This design was run with a modified .lib file in place of the original IHP SG13G2 PDK's. Gate delays, capacitances and power were changed (see the excerpt below), so these are not the results of the original IHP SG13G2. The PDK's .lef, .gds and wire RC files are unchanged.

[src/rtl/object_move_scheduler.sv]
// Per-frame object move scheduler: walks the enabled object slots and fetches each direction
// word. It then issues one-pixel x steps followed by y steps over a valid/ready handshake.
module object_move_scheduler #(
    parameter int unsigned N_OBJ = 8,
    parameter int unsigned IDX_W = 3
) (
    input  logic             clk,
    input  logic             reset_n,
    input  logic             move_clk,
    input  logic [N_OBJ-1:0] obj_en,
    output logic             rd_en,
    output logic [IDX_W-1:0] rd_idx,
    input  logic [5:0]       dir_in,
    output logic             step_valid,
    input  logic             step_ready,
    output logic [IDX_W-1:0] step_idx,
    output logic             step_axis,
    output logic             step_sign,
    output logic             busy,
    output logic             frame_done,
    output logic             overrun
);

    typedef enum logic [2:0] {
        StIdle,
        StFetch,
        StLoad,
        StStepX,
        StStepY,
        StNext,
        StDone
    } state_e;

    localparam logic [IDX_W-1:0] LastIdx = IDX_W'(N_OBJ - 1);

    state_e           state_q, state_d;
    logic [IDX_W-1:0] idx_q, idx_d;
    logic [N_OBJ-1:0] mask_q, mask_d;
    logic [1:0]       x_cnt_q, x_cnt_d;
    logic [1:0]       y_cnt_q, y_cnt_d;
    logic             sign_x_q, sign_x_d;
    logic             sign_y_q, sign_y_d;
    logic             overrun_q, overrun_d;

    always_ff @(posedge clk or negedge reset_n) begin
        if (!reset_n) begin
            state_q   <= StIdle;
            idx_q     <= '0;
            mask_q    <= '0;
            x_cnt_q   <= '0;
            y_cnt_q   <= '0;
            sign_x_q  <= 1'b0;
            sign_y_q  <= 1'b0;
            overrun_q <= 1'b0;
        end else begin
            state_q   <= state_d;
            idx_q     <= idx_d;
            mask_q    <= mask_d;
            x_cnt_q   <= x_cnt_d;
            y_cnt_q   <= y_cnt_d;
            sign_x_q  <= sign_x_d;
            sign_y_q  <= sign_y_d;
            overrun_q <= overrun_d;
        end
    end

    always_comb begin
        state_d    = state_q;
        idx_d      = idx_q;
        mask_d     = mask_q;
        x_cnt_d    = x_cnt_q;
        y_cnt_d    = y_cnt_q;
        sign_x_d   = sign_x_q;
        sign_y_d   = sign_y_q;
        rd_en      = 1'b0;
        rd_idx     = '0;
        step_valid = 1'b0;
        step_idx   = '0;
        step_axis  = 1'b0;
        step_sign  = 1'b0;
        frame_done = 1'b0;
        busy       = (state_q != StIdle);
        // A tick that lands mid-pass is dropped, only flagged one cycle later.
        overrun_d  = move_clk && (state_q != StIdle);

        unique case (state_q)
            StIdle: begin
                if (move_clk) begin
                    mask_d  = obj_en;
                    idx_d   = '0;
                    state_d = StFetch;
                end
            end
            StFetch: begin
                if (mask_q[idx_q]) begin
                    rd_en   = 1'b1;
                    rd_idx  = idx_q;
                    state_d = StLoad;
                end else begin
                    state_d = StNext;
                end
            end
            StLoad: begin
                sign_x_d = dir_in[5];
                x_cnt_d  = dir_in[4:3];
                sign_y_d = dir_in[2];
                y_cnt_d  = dir_in[1:0];
                if (dir_in[4:3] != 2'd0) begin
                    state_d = StStepX;
                end else if (dir_in[1:0] != 2'd0) begin
                    state_d = StStepY;
                end else begin
                    state_d = StNext;
                end
            end
            StStepX: begin
                step_valid = 1'b1;
                step_idx   = idx_q;
                step_axis  = 1'b0;
                step_sign  = sign_x_q;
                if (step_ready) begin
                    x_cnt_d = x_cnt_q - 2'd1;
                    if (x_cnt_q == 2'd1) begin
                        state_d = (y_cnt_q != 2'd0) ? StStepY : StNext;
                    end
                end
            end
            StStepY: begin
                step_valid = 1'b1;
                step_idx   = idx_q;
                step_axis  = 1'b1;
                step_sign  = sign_y_q;
                if (step_ready) begin
                    y_cnt_d = y_cnt_q - 2'd1;
                    if (y_cnt_q == 2'd1) begin
                        state_d = StNext;
                    end
                end
            end
            StNext: begin
                if (idx_q == LastIdx) begin
                    state_d = StDone;
                end else begin
                    idx_d   = idx_q + IDX_W'(1);
                    state_d = StFetch;
                end
            end
            StDone: begin
                frame_done = 1'b1;
                state_d    = StIdle;
            end
            default: begin
                state_d = StIdle;
            end
        endcase
    end

    assign overrun = overrun_q;

endmodule

[config.mk]
export PLATFORM = ihp-sg13g2
export DESIGN_NAME = object_move_scheduler
export DESIGN_NICKNAME = d
export VERILOG_FILES = /design/src/rtl/object_move_scheduler.sv
export SDC_FILE = /design/constraint.sdc
export NUM_CORES = 1
export LEC_CHECK = 0
export BUFFER_PORTS_ARGS = -buffer_cell sg13g2_buf_2
export CAP_MARGIN = 20
export CORE_MARGIN = 17
export CORE_UTILIZATION = 51
export CTS_BUF_LIST = sg13g2_buf_2 sg13g2_buf_4 sg13g2_buf_8
export DETAILED_ROUTE_END_ITERATION = 10
export LIB_FILES = /design/modified/sg13g2_stdcell_typ_1p20V_25C.lib
export PLACE_DENSITY = 0.78
export RECOVER_POWER = 100
export SLEW_MARGIN = 10
export SYNTH_ARGS = -nofsm -noshare
export SYNTH_HDL_FRONTEND = slang
export SYNTH_SLANG_ARGS = --single-unit
[constraint.sdc]
create_clock -name clk -period 1.05 [get_ports clk]
set_clock_uncertainty 0.2 [all_clocks]
set_input_delay 0.0525 -clock clk [delete_from_list [all_inputs] [get_ports clk]]
set_output_delay 0.0525 -clock clk [all_outputs]
set_load 0.01 [all_outputs]
[ihp-sg13g2_excerpts/config.mk]
# Excerpt of ihp-sg13g2/config.mk
# A value set with ?= is a default, which the design's own settings replace.
export DONT_USE_CELLS += \
sg13g2_lgcp_1 \
sg13g2_sighold \
sg13g2_slgcp_1 \
sg13g2_dfrbp_2
export IO_PLACER_V ?= Metal2
export IO_PLACER_H ?= Metal3
export MIN_ROUTING_LAYER    ?= Metal2
export MAX_ROUTING_LAYER    ?= Metal5
[ihp-sg13g2_excerpts/tech.lef]
# Excerpt of ihp-sg13g2/lef/sg13g2_tech.lef
LAYER Metal1
  TYPE ROUTING ;
  DIRECTION HORIZONTAL ;
  PITCH 0.42 ;
  WIDTH 0.16 ;
END Metal1
LAYER Metal2
  TYPE ROUTING ;
  DIRECTION VERTICAL ;
  PITCH 0.48 ;
  WIDTH 0.20 ;
END Metal2
LAYER Metal3
  TYPE ROUTING ;
  DIRECTION HORIZONTAL ;
  PITCH 0.42 ;
  WIDTH 0.20 ;
END Metal3
LAYER Metal4
  TYPE ROUTING ;
  DIRECTION VERTICAL ;
  PITCH 0.48 ;
  WIDTH 0.20 ;
END Metal4
LAYER Metal5
  TYPE ROUTING ;
  DIRECTION HORIZONTAL ;
  PITCH 0.42 ;
  WIDTH 0.20 ;
END Metal5
# Excerpt of ihp-sg13g2/lef/sg13g2_stdcell.lef
SITE CoreSite
  CLASS CORE ;
  SIZE 0.48 BY 3.78 ;
END CoreSite
[ihp-sg13g2_excerpts/setRC.tcl]
# Excerpt of ihp-sg13g2/setRC.tcl
# Resistance in kohm and capacitance in pF, per um of wire. Final timing uses extracted values instead.
set_layer_rc -layer Metal2 -resistance 2.53519E-03 -capacitance 1.69121E-04
set_layer_rc -layer Metal3 -resistance 1.54329E-03 -capacitance 1.82832E-04
set_layer_rc -layer Metal4 -resistance 6.31424E-04 -capacitance 1.66454E-04
set_layer_rc -layer Metal5 -resistance 6.84051E-04 -capacitance 8.57431E-05
set_wire_rc -signal -resistance 2.07259E-03 -capacitance 1.73072E-04
set_wire_rc -clock -resistance 2.48603E-03 -capacitance 1.44812E-04
[ihp-sg13g2_excerpts/modified/cells.lib]
/* Modified .lib (not the original IHP SG13G2 values) */
/* An excerpt, not the whole library; the values are the modified ones that the flow read. Cells:
   for some kinds of gate, the type with the most instances after synthesis of the first run. Some
   cells of the worst setup path after synthesis of the first run are included. Delay tables are
   given for some arcs of that path, cut to the rows and columns near its slews and loads. Further
   tables are examples, with their first few index points only. Other cells, attributes and tables
   are omitted. */
/* /design/modified/sg13g2_stdcell_typ_1p20V_25C.lib (modified) */
library (sg13g2_stdcell_typ_1p20V_25C) {
  delay_model : table_lookup;
  capacitive_load_unit (1,pf);
  leakage_power_unit : "1pW";
  time_unit : "1ns";
  voltage_unit : "1V";
  nom_voltage : 1.2;
  power_lut_template (POWER_7x7ds1) {
    variable_1 : input_transition_time;
    variable_2 : total_output_net_capacitance;
  }
  lu_table_template (TIMING_DELAY_7x7ds1) {
    variable_1 : input_net_transition;
    variable_2 : total_output_net_capacitance;
  }
  power_lut_template (passive_POWER_7x1ds1) {
    variable_1 : input_transition_time;
  }
  cell (sg13g2_a22oi_1) {
    area : 10.8486;
    cell_leakage_power : 180.525;
    pin (Y) {
      direction : "output";
      function : "!((A1*A2)+(B1*B2))";
      max_capacitance : 0.3;
      timing () {
        related_pin : "A1";
        timing_sense : negative_unate;
        timing_type : combinational;
        cell_rise (TIMING_DELAY_7x7ds1) {
          index_1 ("0.0186, 0.0966");
          index_2 ("0.001, 0.0234");
          values ( \
            "0.0324452, 0.11133", \
            "0.0492168, 0.131314" \
          );
        }
      }
    }
    pin (A1) {
      direction : "input";
      capacitance : 0.0033519;
    }
    pin (A2) {
      direction : "input";
      capacitance : 0.00334335;
    }
    pin (B1) {
      direction : "input";
      capacitance : 0.0032809;
    }
    pin (B2) {
      direction : "input";
      capacitance : 0.00325662;
    }
  }
  cell (sg13g2_and2_1) {
    area : 9.072;
    cell_leakage_power : 123.849;
    pin (X) {
      direction : "output";
      function : "(A*B)";
      max_capacitance : 0.3;
      timing () {
        related_pin : "A";
        timing_sense : positive_unate;
        timing_type : combinational;
        cell_rise (TIMING_DELAY_7x7ds1) {
          index_1 ("0.0186, 0.0966");
          index_2 ("0.001, 0.0234, 0.039");
          values ( \
            "0.0490601, 0.0999607, 0.132301", \
            "0.0728805, 0.124501, 0.156785" \
          );
        }
      }
    }
    pin (A) {
      direction : "input";
      capacitance : 0.00373756;
    }
    pin (B) {
      direction : "input";
      capacitance : 0.0037281;
    }
  }
  cell (sg13g2_buf_16) {
    area : 45.36;
    cell_leakage_power : 1149.87;
    pin (X) {
      direction : "output";
      function : "A";
      max_capacitance : 4.8;
      timing () {
        related_pin : "A";
        timing_sense : positive_unate;
        timing_type : combinational;
        cell_rise (TIMING_DELAY_7x7ds1) {
          index_1 ("0.0186, 0.0966, 0.174");
          index_2 ("0.001, 0.3744");
          values ( \
            "0.064365, 0.149433", \
            "0.107651, 0.194092", \
            "0.13573, 0.224489" \
          );
        }
      }
      internal_power () {
        related_pin : "A";
        rise_power (POWER_7x7ds1) {
          index_1 ("0.0186, 0.0966, 0.174");
          index_2 ("0.001, 0.3744");
          values ( \
            "0.0908269, 0.101075", \
            "0.0893987, 0.0965119", \
            "0.0908536, 0.094953" \
          );
        }
      }
    }
    pin (A) {
      direction : "input";
      capacitance : 0.0172204;
    }
  }
  cell (sg13g2_dfrbpq_1) {
    area : 48.9888;
    cell_leakage_power : 449.254;
    pin (Q) {
      direction : "output";
      function : "IQ";
      max_capacitance : 0.3;
      timing () {
        related_pin : "CLK";
        timing_sense : non_unate;
        timing_type : rising_edge;
        cell_rise (TIMING_DELAY_7x7ds1) {
          index_1 ("0.0186, 0.0966");
          index_2 ("0.001, 0.0234, 0.039");
          values ( \
            "0.117234, 0.166167, 0.198654", \
            "0.145412, 0.194776, 0.227351" \
          );
        }
      }
    }
    pin (CLK) {
      direction : "input";
      capacitance : 0.00315744;
      internal_power () {
        rise_power (passive_POWER_7x1ds1) {
          index_1 ("0.0186, 0.0966");
          values ( \
            "0.019111, 0.0184427" \
          );
        }
      }
    }
    pin (D) {
      direction : "input";
      capacitance : 0.00161837;
    }
    pin (RESET_B) {
      direction : "input";
      capacitance : 0.00579879;
    }
    ff (IQ,IQN) {
      clear : "RESET_B'";
      clocked_on : "CLK";
      next_state : "D";
    }
  }
  cell (sg13g2_inv_1) {
    area : 5.4432;
    cell_leakage_power : 66.7834;
    pin (Y) {
      direction : "output";
      function : "!(A)";
      max_capacitance : 0.3;
      timing () {
        related_pin : "A";
        timing_sense : negative_unate;
        timing_type : combinational;
        cell_rise (TIMING_DELAY_7x7ds1) {
          index_1 ("0.0186, 0.0966, 0.174");
          index_2 ("0.001, 0.0234");
          values ( \
            "0.0125445, 0.0517871", \
            "0.0242984, 0.0777012", \
            "0.0301702, 0.0982283" \
          );
        }
      }
    }
    pin (A) {
      direction : "input";
      capacitance : 0.00286745;
    }
  }
  cell (sg13g2_mux2_1) {
    area : 18.144;
    cell_leakage_power : 182.291;
    pin (X) {
      direction : "output";
      function : "(!S*A0)+(S*A1)";
      max_capacitance : 0.3;
      internal_power () {
        related_pin : "S";
        rise_power (POWER_7x7ds1) {
          index_1 ("0.0186, 0.0966");
          index_2 ("0.001, 0.0234, 0.039");
          values ( \
            "0.0127982, 0.0133349, 0.0133737", \
            "0.0126695, 0.0131789, 0.0132612" \
          );
        }
      }
    }
    pin (A0) {
      direction : "input";
      capacitance : 0.00350349;
    }
    pin (A1) {
      direction : "input";
      capacitance : 0.00363461;
    }
    pin (S) {
      direction : "input";
      capacitance : 0.00636339;
    }
  }
  cell (sg13g2_mux4_1) {
    area : 38.1024;
    pin (X) {
      direction : "output";
      function : "(A0*(!S0*!S1))+(A1*(S0*!S1))+(A2*(!S0*S1))+(A3*(S0*S1))";
      max_capacitance : 0.3;
      timing () {
        related_pin : "A3";
        timing_sense : positive_unate;
        timing_type : combinational;
        cell_fall (TIMING_DELAY_7x7ds1) {
          index_1 ("0.0186, 0.0966");
          index_2 ("0.001, 0.0234");
          values ( \
            "0.125302, 0.184391", \
            "0.147626, 0.206613" \
          );
        }
      }
    }
    pin (A0) {
      direction : "input";
      capacitance : 0.00350582;
    }
    pin (A1) {
      direction : "input";
      capacitance : 0.00347727;
    }
    pin (A2) {
      direction : "input";
      capacitance : 0.00350412;
    }
    pin (A3) {
      direction : "input";
      capacitance : 0.00358194;
    }
    pin (S0) {
      direction : "input";
      capacitance : 0.0103935;
    }
    pin (S1) {
      direction : "input";
      capacitance : 0.00632274;
    }
  }
  cell (sg13g2_nand2_1) {
    area : 7.2576;
    cell_leakage_power : 114.556;
    pin (Y) {
      direction : "output";
      function : "!(A*B)";
      max_capacitance : 0.3;
    }
    pin (A) {
      direction : "input";
      capacitance : 0.00375171;
    }
    pin (B) {
      direction : "input";
      capacitance : 0.00387156;
    }
  }
  cell (sg13g2_nand3_1) {
    area : 9.072;
    pin (Y) {
      direction : "output";
      function : "!(A*B*C)";
      max_capacitance : 0.3;
      timing () {
        related_pin : "A";
        timing_sense : negative_unate;
        timing_type : combinational;
        cell_rise (TIMING_DELAY_7x7ds1) {
          index_1 ("0.0186, 0.0966");
          index_2 ("0.001, 0.0234, 0.039");
          values ( \
            "0.0169083, 0.0589956, 0.0875332", \
            "0.0325342, 0.0873629, 0.116818" \
          );
        }
      }
    }
    pin (A) {
      direction : "input";
      capacitance : 0.0037437;
    }
    pin (B) {
      direction : "input";
      capacitance : 0.00391234;
    }
    pin (C) {
      direction : "input";
      capacitance : 0.00387292;
    }
  }
  cell (sg13g2_nor2_1) {
    area : 7.2576;
    cell_leakage_power : 107.801;
    pin (Y) {
      direction : "output";
      function : "!(A+B)";
      max_capacitance : 0.3;
      timing () {
        related_pin : "A";
        timing_sense : negative_unate;
        timing_type : combinational;
        cell_rise (TIMING_DELAY_7x7ds1) {
          index_1 ("0.0186, 0.0966");
          index_2 ("0.001, 0.0234");
          values ( \
            "0.029783, 0.122771", \
            "0.0465835, 0.144868" \
          );
        }
      }
    }
    pin (A) {
      direction : "input";
      capacitance : 0.00386166;
    }
    pin (B) {
      direction : "input";
      capacitance : 0.00370721;
    }
  }
  cell (sg13g2_o21ai_1) {
    area : 9.072;
    cell_leakage_power : 112.71;
    pin (Y) {
      direction : "output";
      function : "!((A1+A2)*B1)";
      max_capacitance : 0.3;
      timing () {
        related_pin : "A1";
        timing_sense : negative_unate;
        timing_type : combinational;
        cell_rise (TIMING_DELAY_7x7ds1) {
          index_1 ("0.0186, 0.0966");
          index_2 ("0.001, 0.0234, 0.039");
          values ( \
            "0.0614942, 0.205737, 0.304505", \
            "0.0877204, 0.235549, 0.334578" \
          );
        }
      }
    }
    pin (A1) {
      direction : "input";
      capacitance : 0.00407958;
    }
    pin (A2) {
      direction : "input";
      capacitance : 0.00404213;
    }
    pin (B1) {
      direction : "input";
      capacitance : 0.00388365;
    }
  }
  cell (sg13g2_or2_1) {
    area : 9.072;
    cell_leakage_power : 97.6607;
    pin (X) {
      direction : "output";
      function : "(A+B)";
      max_capacitance : 0.3;
      timing () {
        related_pin : "B";
        timing_sense : positive_unate;
        timing_type : combinational;
        cell_fall (TIMING_DELAY_7x7ds1) {
          index_1 ("0.0186, 0.0966");
          index_2 ("0.001, 0.0234");
          values ( \
            "0.0903171, 0.158335", \
            "0.123876, 0.192802" \
          );
        }
      }
    }
    pin (A) {
      direction : "input";
      capacitance : 0.0037525;
    }
    pin (B) {
      direction : "input";
      capacitance : 0.00349162;
    }
  }
}
# results with the modified .lib
Use of the excerpt's cells after synthesis of the first run
{"lib_cell": "dfrbpq_1", "count": 21, "area_um2": 1028.8}
{"lib_cell": "mux2_1", "count": 13, "area_um2": 235.9}
{"lib_cell": "o21ai_1", "count": 11, "area_um2": 99.8}
{"lib_cell": "nor2_1", "count": 11, "area_um2": 79.8}
{"lib_cell": "a22oi_1", "count": 8, "area_um2": 86.8}
{"lib_cell": "inv_1", "count": 8, "area_um2": 43.5}
{"lib_cell": "and2_1", "count": 7, "area_um2": 63.5}
{"lib_cell": "nand2_1", "count": 6, "area_um2": 43.5}
{"lib_cell": "buf_16", "count": 4, "area_um2": 181.4}
{"lib_cell": "nand3_1", "count": 4, "area_um2": 36.3}
{"lib_cell": "or2_1", "count": 4, "area_um2": 36.3}
{"lib_cell": "mux4_1", "count": 1, "area_um2": 38.1}
{"lib_cell": "other types (18)", "count": 39, "area_um2": 462.7}
{"lib_cell": "total", "count": 137, "area_um2": 2436.4}

Cell delays on the worst setup path before layout of the first run
OpenSTA, ideal clock, no wires.
{"block": "synth_path_start", "kind": "register to register", "launch_clk_at_ns": 0.0000}
{"lib_cell": "dfrbpq_1", "arc": "CLK->Q", "edge_in_out": "rise->rise", "input_slew_ns": 0.0000, "load_pF": 0.0175, "cell_delay_ns": 0.1465, "t_out_ns": 0.1465}
{"lib_cell": "buf_16", "arc": "A->X", "edge_in_out": "rise->rise", "input_slew_ns": 0.0604, "load_pF": 0.0480, "cell_delay_ns": 0.0984, "t_out_ns": 0.2449}
{"lib_cell": "mux2_1", "arc": "S->X", "edge_in_out": "rise->fall", "input_slew_ns": 0.0319, "load_pF": 0.0071, "cell_delay_ns": 0.1186, "t_out_ns": 0.3634}
{"lib_cell": "mux4_1", "arc": "A3->X", "edge_in_out": "fall->fall", "input_slew_ns": 0.0343, "load_pF": 0.0068, "cell_delay_ns": 0.1450, "t_out_ns": 0.5084}
{"lib_cell": "or2_1", "arc": "B->X", "edge_in_out": "fall->fall", "input_slew_ns": 0.0365, "load_pF": 0.0069, "cell_delay_ns": 0.1160, "t_out_ns": 0.6244}
{"lib_cell": "nand3_1", "arc": "A->Y", "edge_in_out": "fall->rise", "input_slew_ns": 0.0418, "load_pF": 0.0037, "cell_delay_ns": 0.0271, "t_out_ns": 0.6514}
{"lib_cell": "mux2_1", "arc": "A1->X", "edge_in_out": "rise->rise", "input_slew_ns": 0.0245, "load_pF": 0.0016, "cell_delay_ns": 0.0573, "t_out_ns": 0.7087}
{"block": "synth_path_end", "t_arrival_ns": 0.7087, "t_required_ns": 0.7634, "slack_ns": 0.0546}

# results with the modified .lib
==> metrics.txt, run 1 <==
CTS max path bufs=2; Synth warnings=1; Top-Level Pins=31; largest net degree at the start of global routing=9; Routed Metal4 length=660 um; fin crit share=1.174; critical path launch point type=register; register area share after synthesis=0.4222; status=finished with violations; critical path class=reg -> out; CP bufs+invs=2; Hold Path Class=reg -> reg; Fill cells=175; Die Footprint=10,630 sq um; worst path required time=0.80 ns; hpwl dp=3443 um; Synth area leader=dfrbpq_1; maximum VDD drop=0.01898 V; via count=1,407; H-tree depth=2; syn nets=155; family with the most delay on the worst path=simple AND/OR/NAND/NOR gates; relative slew slack=0.8948; Setup WS pre-CTS=0.02039 ns; commonest cells after routing, fill and taps aside=buf_2, buf_1, dlygate4sd3_1, dfrbpq_1, mux2_1; Max-Cap Viols=0; drt first-iter violations=150; row count=17; clock transition at the registers of the reported paths=0.09 ns; GRT Util Overall=0.07108; Crit-path slowest cell=dfrbpq_2; # port buffers=30; clock sinks=21; later-pin clock latency in the skew report=0.25 ns; Leakage=116.6 nW; max-fanout violation count=0; final hold violation count=0; drt first pass iters=4; total CTS buffers=5; final wirelength=5991 um; mapped cell area=2437 sq um; cell area power density=1842 nW/um^2; core area=4411 sq um; Worst Tran Pin Value=0.2637 ns; Die H=103.1 um; Pwr Total=6.157 mW; n_taps=0; Final GP Congestion=0.5038; Syn Area/Cell=17.79 sq um; top cells by area, synth=dfrbpq_1, mux2_1, buf_16; max-slew violations=0; Root Buffer=buf_2; final setup vio count=23; Final nets=239; Tmin final=1.233 ns; setup ws final=-0.1832 ns; P&R area growth vs syn=37.16%; worst-path fanout max=6; endpoint arrival time on the critical path=0.98 ns; Metal2 wire length=2920 um; crit-path max cell delay=0.20 ns; initial antenna violation count=0; Post-Syn Instances=137; unrepaired setup endpoints after global routing=true; Peak Freq=810.9 MHz; ant diodes=0; CTS tree=done; failing checks=negative setup slack; DP Area=2615 sq um; top-area cell type share of the netlist area=0.4222; routed wl Metal3=2410 um; commonest non-fill, non-tap cell in the layout=buf_2; Synth cell types=30; share of cells above drive strength 1=0.3288; vias in the first global route=1,268; CP cell instances=buf_8 > nand3b_1 > nor2b_2 > and2_1 > buf_2; routed length per placed instance=26.99 um; Starting Density=0.5524; fin area=3342 sq um; Die Wd=103.1 um; Seq cells post-synth=21; first-pass GRT wire length=8200 um; gr ovfl total=0; Post-DRT Antenna Nets=0; Vias/cell=6.338; CP endpoint kind=output port; DRC errors left=0
[layout make-up]
cell class	instances	area (sq um)	area share
clock buffer	5	45.36	0.01357
clock inverter	3	16.33	0.004886
inverter	9	52.62	0.01574
multi-input combinational	101	1161	0.3475
sequential	21	1038	0.3105
timing repair buffer	83	1029	0.3078
[routing by layer]
metal   global-route usage  part of all wire
Metal2              0.1926              0.49
Metal3              0.1036              0.40
Metal4                   0              0.11
Metal5                   0                 0
[stage by stage]
stage	setup TNS (ns)	hold slack (ns)	instances	util
CTS	-1.160	0.03734	215	0.7067
floorplan	0	-0.09600	137	-
finish	-2.228	0.03506	222	0.7577
detailed placement	0	0.01484	174	0.5928
global placement	0	0.004509	174	0.5928
global route	-3.658	0.04565	222	0.7577
[where the power goes]
group	switching, mW	internal [mW]
combinational	1.06	1.69
clock	0.192	0.126
sequential	0.275	2.81
total	1.52	4.63
[worst paths after layout]
kind | start | to | slack, ns | cells after the start
setup / recovery | state_q[0]$_DFFE_PN0P_ | rd_idx[0] | -0.18 | 5
hold / removal | x_cnt_q[0]$_DFFE_PN0P_ | x_cnt_q[0]$_DFFE_PN0P_ | 0.04 | 2
setup reg to reg | state_q[0]$_DFFE_PN0P_ | state_q[0]$_DFFE_PN0P_ | -0.14 | 7
hold reg to reg | x_cnt_q[0]$_DFFE_PN0P_ | x_cnt_q[0]$_DFFE_PN0P_ | 0.04 | 2
max in group asynchronous | reset_n | overrun$_DFF_PN0_ | 0.03 | 3
min in group asynchronous | reset_n | state_q[0]$_DFFE_PN0P_ | 0.37 | 2
[synth_stat cells]
cell and number:
buf_8 2, mux2_2 2, and2_1 7, nand2_1 6
a22oi_1 8, inv_2 1, nand3_1 4, a21oi_1 7
a221oi_1 1, nor3_2 1, and3_1 1, mux2_1 13
or3_1 1, inv_1 8, buf_16 4, nand3b_1 3
nor4_1 1, nor2_1 11, nand2b_1 2, nor2b_2 3
dfrbpq_1 21, mux4_1 1, o21ai_1 11, nand2_2 1
a21o_1 1, nand2b_2 1, nor3_1 4, or2_1 4
nor2_2 3, nor2b_1 4
[registers in the layout, summed over array words and instances, names as in the netlist]
name and count:
idx_q 3, overrun 1, mask_q 8, x_cnt_q 2, state_q 3, sign_y_q 1, y_cnt_q 2, sign_x_q 1
[worst reg2reg max path: stages, from the launching register on]
cell	delay, ns
dfrbpq_2	0.20
buf_8	0.10
buf_8	0.07
or3_1	0.09
o21ai_1	0.07
a221oi_1	0.14
buf_1	0.13
mux2_1	0.11
[cells by family (layout without fill, tap and decap cells)]
group,after synthesis,in the layout,share of synthesized area
buffers and inverters,15,100,0.1147
DFF,21,21,0.4222
muxes,16,16,0.1288
and+or+nand+nor,57,57,0.2204
AOI/OAI and AO/OA,28,28,0.1138
[timing repair]
action                     4_1_cts  5_1_grt
hold buffers                    17        1
setup endpoints to repair       13       27
hold endpoints to repair        27        5
setup buffers                   18        9
resized for setup               12       23
pin swaps                        9       10
Note: power is estimated with default switching activity, not from simulation.
==> run 2, diff against run 1 <==
--- a/config.mk
+++ b/config.mk
@@ -7,8 +7,11 @@
 export LEC_CHECK = 0
 export BUFFER_PORTS_ARGS = -buffer_cell sg13g2_buf_2
 export CAP_MARGIN = 20
+export CELL_PAD_IN_SITES_DETAIL_PLACEMENT = 1
+export CELL_PAD_IN_SITES_GLOBAL_PLACEMENT = 1
+export CORE_ASPECT_RATIO = 0.75
 export CORE_MARGIN = 17
-export CORE_UTILIZATION = 51
+export CORE_UTILIZATION = 41
 export CTS_BUF_LIST = sg13g2_buf_2 sg13g2_buf_4 sg13g2_buf_8
 export DETAILED_ROUTE_END_ITERATION = 10
 export LIB_FILES = /design/modified/sg13g2_stdcell_typ_1p20V_25C.lib
# results with the modified .lib
==> metrics.txt, run 2 (synthesized netlist as in run 1, its figures left out) <==
Worst Tran Pin Value=0.2280 ns (-0.03571 ns); number of flip-flops in the largest register=8 (unchanged); Largest Register=mask_q; n_taps=0 (unchanged); Worst R2R End=idx_q[2]$_DFFE_PN0P_; FF/Latch Area=1038 sq um (unchanged); cell area power density=1872 nW/um^2 (+1.6%); Die H=100.8 um (-2.3%); fin crit share=1.135 (-0.03924); CTS tree=done; worst-path fanout max=6 (unchanged); first-pass GRT wire length=9964 um (+22%); R2R setup slack=-0.07 ns (+0.07 ns); reg2reg start=state_q[1]$_DFFE_PN0P_; Finished Layout Cells=226 (+1.8%); worst path required time=0.80 ns (about the same); commonest cells after routing, fill and taps aside=buf_2, buf_1, dlygate4sd3_1, dfrbpq_1, mux2_1; relative slew slack=0.9091 (+0.01424); failing checks=negative hold slack, negative setup slack; multi-input logic area=1143 sq um (-1.6%); hpwl dp=4067 um (+18%); Die Wd=123.0 um (+19%); final hold slack=-0.05630 ns (-0.09136 ns); DRC errors left=0 (unchanged); final hold violation count=2 (+2); Tmin final=1.192 ns (-0.04120 ns); critical path class=reg -> out; critical path launch point type=register; ant diodes=0 (unchanged); via count=1,424 (+1.2%); routed wl Metal3=2514 um (+4.3%); Worst R2R Path Depth=8 (+1); status=finished with violations; largest net degree at the start of global routing=9 (unchanged); Metal2 wire length=3437 um (+18%); row count=17 (unchanged); clock transition at the registers of the reported paths=0.06 ns (-0.03 ns); final setup vio count=26 (+13%); gr ovfl total=0 (unchanged); core area=5675 sq um (+29%); worst hold stages=6 (+4); Routed Metal4 length=454 um (-31%); vias in the first global route=1,444 (+14%); total CTS buffers=5 (unchanged); share of cells above drive strength 1=0.3142 (-0.01467); Hold Path Class=in -> reg; max-fanout violation count=0 (unchanged); endpoint arrival time on the critical path=0.94 ns (-0.04 ns); routed length per placed instance=28.41 um (+5.3%); initial antenna violation count=0 (unchanged); clock sinks=21 (unchanged); Root Buffer=buf_4; Fill cells=380 (+120%); CTS max path bufs=2 (unchanged); Starting Density=0.4293 (-0.1231); Util after Layout=0.5911 (-0.1666); drt first pass iters=4 (unchanged); commonest non-fill, non-tap cell in the layout=buf_2; final wirelength=6420 um (+7.2%); max-slew violations=0 (unchanged); setup TNS=-1.899 ns (+0.3289 ns); P&R area growth vs syn=37.68%; Top-Level Pins=31 (unchanged); drt first-iter violations=80 (-47%); Final nets=243 (+1.7%); largest registers=mask_q x8, idx_q x3, state_q x3; Die Footprint=12,400 sq um (+17%); Leakage=183.4 nW (+57%); Placed Instances=178 (+2.3%); Max-Cap Viols=0 (unchanged); setup ws final=-0.1420 ns (+0.04120 ns); Setup WS pre-CTS=0.0006076 ns (-0.01978 ns); worst min-delay path startpoint=step_ready; Final GP Congestion=0.4859 (-3.6%); later-pin clock latency in the skew report=0.23 ns (-0.02 ns); # port buffers=30 (unchanged); Vias/cell=6.301 (-0.58%); Peak Freq=838.9 MHz (+3.5%); GRT Util Overall=0.07458 (+0.003498); H-tree depth=2 (unchanged); CP endpoint kind=output port; Hold Crit Endpoint=state_q[2]$_DFFE_PN0P_; unrepaired setup endpoints after global routing=true; maximum VDD drop=0.01308 V (-31%); Pwr Total=6.282 mW (+2.0%); Post-DRT Antenna Nets=0 (unchanged)
==> run 2: worst max-delay path, stage by stage, from the launching register on <==
cell and delay (ns):
dfrbpq_2 0.18, mux2_1 0.12, mux4_1 0.14, nor2b_2 0.11
and2_1 0.08, buf_2 0.09
==> run 2: layout make-up <==
class,count,share of cell area
timing repair buffer,87,0.3077
multi-input combinational,101,0.3407
clock buffer,5,0.02163
sequential,21,0.3094
clock inverter,3,0.004867
inverter,9,0.01568
==> run 2: per-stage QoR <==
stage / area [sq um] / hold WS, ns
4_1_cts: 3242 / 0.02796
3_5_place_dp: 2673 / 0.01426
2_1_floorplan: 2437 / -0.09600
3_3_place_gp: 2673 / 0.009680
6_report: 3355 / -0.05630
5_1_grt: 3355 / -0.04497
==> run 2: what timing repair did <==
action,4_1_cts,5_1_grt
resized for setup,13,14
pin swaps,6,10
hold endpoints to repair,25,6
hold buffers,17,1
setup buffers,16,11
endpoints found under the setup margin,13,23
==> run 2: layer usage <==
| layer | track usage | share of wire |
|---|---|---|
| Metal2 | 0.2106 | 0.54 |
| Metal3 | 0.1024 | 0.39 |
| Metal4 | 0.005337 | 0.071 |
| Metal5 | 0 | 0.0020 |
==> run 2: power breakdown <==
group          switching [mW]  internal, mW  total (mW)
Sequential              0.260          2.83        3.09
Clock                   0.211         0.226       0.437
Combinational            1.07          1.69        2.76
==> run 2: how the worst max path moves through the flow <==
stage                         start                     end  slack (ns)
3_5_place_dp   idx_q[1]$_DFFE_PN0P_  state_q[0]$_DFFE_PN0P_      0.0006
2_1_floorplan  idx_q[1]$_DFFE_PN0P_  state_q[0]$_DFFE_PN0P_        0.05
3_3_place_gp   idx_q[1]$_DFFE_PN0P_  state_q[0]$_DFFE_PN0P_        0.03
5_1_grt        idx_q[1]$_DFFE_PN0P_               rd_idx[0]       -0.21
6_report       idx_q[1]$_DFFE_PN0P_               rd_idx[0]       -0.14
4_1_cts        idx_q[1]$_DFFE_PN0P_               rd_idx[1]       -0.14
==> run 3, diff against run 2 <==
--- a/config.mk
+++ b/config.mk
@@ -5,17 +5,17 @@
 export SDC_FILE = /design/constraint.sdc
 export NUM_CORES = 1
 export LEC_CHECK = 0
+export ABC_AREA = 1
 export BUFFER_PORTS_ARGS = -buffer_cell sg13g2_buf_2
 export CAP_MARGIN = 20
 export CELL_PAD_IN_SITES_DETAIL_PLACEMENT = 1
 export CELL_PAD_IN_SITES_GLOBAL_PLACEMENT = 1
-export CORE_ASPECT_RATIO = 0.75
 export CORE_MARGIN = 17
-export CORE_UTILIZATION = 41
+export CORE_UTILIZATION = 38
 export CTS_BUF_LIST = sg13g2_buf_2 sg13g2_buf_4 sg13g2_buf_8
 export DETAILED_ROUTE_END_ITERATION = 10
 export LIB_FILES = /design/modified/sg13g2_stdcell_typ_1p20V_25C.lib
-export PLACE_DENSITY = 0.78
+export PLACE_DENSITY = 0.77
 export RECOVER_POWER = 100
 export SLEW_MARGIN = 10
 export SYNTH_ARGS = -nofsm -noshare
# results with the modified .lib
==> metrics.txt, run 3 <==
Die Footprint=11,950 sq um (-3.6%); row count=19 (+2); Hold Path Class=reg -> reg; vias in the first global route=1,334 (-7.6%); Largest Register=mask_q; n_taps=0 (unchanged); max-slew violations=0 (unchanged); top cells by instance count after synthesis=nor2_1, dfrbpq_1, inv_1; first-pass GRT wire length=8546 um (-14%); final wirelength=5447 um (-15%); Root Buffer=buf_4; P&R area growth vs syn=43.27%; worst-path fanout max=6 (unchanged); Synth area leader=dfrbpq_1; drt first pass iters=4 (unchanged); initial antenna violation count=0 (unchanged); Seq cells post-synth=21 (unchanged); GRT Util Overall=0.06435 (-0.01023); clock sinks=21 (unchanged); DRC errors left=0 (unchanged); hpwl dp=3895 um (-4.2%); Vias/cell=5.438 (-14%); Starting Density=0.4008 (-0.02854); # port buffers=30 (unchanged); Final nets=250 (+2.9%); top-area cell type share of the netlist area=0.4773 (+0.05506); routed wl Metal3=2175 um (-13%); register area share after synthesis=0.4773 (+0.05506); final setup vio count=5 (-81%); critical path class=reg -> out; largest net degree at the start of global routing=9 (unchanged); Fill cells=394 (+3.7%); gr ovfl total=0 (unchanged); H-tree depth=2 (unchanged); Die Wd=109.3 um (-11%); max-fanout violation count=0 (unchanged); count leader, synth=nor2_1; status=finished with violations; R2R setup slack=0 ns (+0.07 ns); worst path required time=0.80 ns (about the same); critical path launch point type=register; cell area power density=1785 nW/um^2 (-4.7%); Routed Metal4 length=86 um (-81%); mapped cell area=2156 sq um (-12%); routed length per placed instance=23.38 um (-18%); via count=1,267 (-11%); Post-DRT Antenna Nets=0 (unchanged); Synth cell types=18 (-40%); Worst R2R Path Depth=8 (unchanged); syn nets=168 (+8.4%); endpoint arrival time on the critical path=0.87 ns (-0.07 ns); top cells by area, synth=dfrbpq_1, nor2_1, a21oi_1; drt first-iter violations=41 (-49%); maximum VDD drop=0.02040 V (+56%); Syn Area/Cell=14.37 sq um (-19%); Synth warnings=1 (unchanged); unrepaired setup endpoints after global routing=true; Pwr Total=5.512 mW (-12%); Peak Freq=887.8 MHz (+5.8%); Final GP Congestion=0.5047 (+3.9%); final hold violation count=0 (-2); Post-Syn Instances=150 (+9.5%); CTS tree=done; ant diodes=0 (unchanged); total CTS buffers=5 (unchanged); clock transition at the registers of the reported paths=0.06 ns (about the same); setup ws final=-0.07634 ns (+0.06566 ns); Top-Level Pins=31 (unchanged); later-pin clock latency in the skew report=0.23 ns (about the same); CP endpoint kind=output port; fin crit share=1.073 (-0.06254); worst hold stages=2 (-4); Die H=109.3 um (+8.5%); largest registers=mask_q x8, idx_q x3, state_q x3; relative slew slack=0.9120 (+0.002905); failing checks=negative setup slack; final hold slack=0.009581 ns (+0.06588 ns); Synth Flop Type=dfrbpq_1; Max-Cap Viols=0 (unchanged); commonest cells after routing, fill and taps aside=buf_1, buf_2, inv_1, dfrbpq_1; Tmin final=1.126 ns (-0.06566 ns); core area=5378 sq um (-5.2%); Metal2 wire length=3185 um (-7.3%); commonest non-fill, non-tap cell in the layout=buf_1; share of cells above drive strength 1=0.2661 (-0.04806); Leakage=176.8 nW (-3.6%); Worst Tran Pin Value=0.2207 ns (-0.007283 ns); CTS max path bufs=2 (unchanged); number of flip-flops in the largest register=8 (unchanged)
-- run 3: cell types whose count changed after synthesis, sizes merged, moves of 6 or more --
cell | previous run | this run
mux2 | 15 | 7
and2 | 7 | 0
nand2 | 7 | 24
a21oi | 7 | 16
nand3 | 4 | 10
inv | 9 | 24
nor2 | 14 | 25
-- run 3: cell type report --
type	count	area (sq um)	area share
clock inverters	3	16.33	0.005288
repair buffers	76	800.2	0.2591
multi-input cells	104	1003	0.3249
inverters	24	161.5	0.05229
flip-flops and latches	21	1034	0.3349
clock buffers	5	72.58	0.02350
-- run 3: layer usage --
layer,part of all wire,GRT usage,up-vias
Metal5,0,0,-
Metal4,0.016,0,0
Metal3,0.40,0.09180,24
Metal2,0.58,0.1773,573
Metal1,-,-,670
-- run 3: power breakdown --
group          internal (mW)  total [mW]  switching [mW]
clock network          0.226       0.433           0.207
logic                  0.995        2.04            1.04
registers               2.82        3.04           0.226
-- run 3: worst max-delay path, stage by stage (launching register included) --
cell,delay (ns)
dfrbpq_2,0.18
inv_4,0.03
nand2b_1,0.03
nand3_1,0.06
nand2_2,0.03
nand2_2,0.04
buf_1,0.09
nor2b_1,0.06
buf_2,0.11
-- run 3: path summary, 6_finish.rpt --
check	start	endpoint
worst max register to register	state_q[0]$_DFFE_PN0P_	state_q[2]$_DFFE_PN0P_
max in group asynchronous	reset_n	y_cnt_q[1]$_DFFE_PN0P_
worst min register to register	mask_q[5]$_DFFE_PN0P_	mask_q[5]$_DFFE_PN0P_
min in group asynchronous	reset_n	sign_x_q$_DFFE_PN0P_
worst max-delay path	idx_q[0]$_DFFE_PN0P_	rd_idx[2]
worst min-delay path	mask_q[5]$_DFFE_PN0P_	mask_q[5]$_DFFE_PN0P_
-- run 3: repair_timing --
action | CTS | global route
gates resized for setup | 18 | 10
setup buffers | 18 | 10
endpoints found under the hold margin | 23 | 0
endpoints found under the setup margin | 9 | 16
pin swaps | 6 | 4
hold buffers | 17 | 0
-- run 3: cell families after synthesis --
group,synth area share
AO/OA/AOI/OAI,0.1245
XOR/XNOR,0.006734
buffers and inverters,0.07913
flip-flops,0.4773
multiplexers,0.05893
AND/OR/NAND/NOR,0.2534
-- run 3: metrics by stage --
stage | instances | setup TNS (ns) | setup WS (ns) | utilization | area (sq um)
finish | 233 | -0.1873 | -0.07634 | 0.5742 | 3088
global route | 233 | -1.116 | -0.1473 | 0.5742 | 3088
CTS | 225 | -0.1077 | -0.03547 | 0.5563 | 2992
detailed placement | 182 | 0 | 0.07201 | 0.4514 | 2428
global placement | 182 | 0 | 0.1067 | 0.4514 | 2428
floorplan | 150 | 0 | 0.1672 | - | 2156
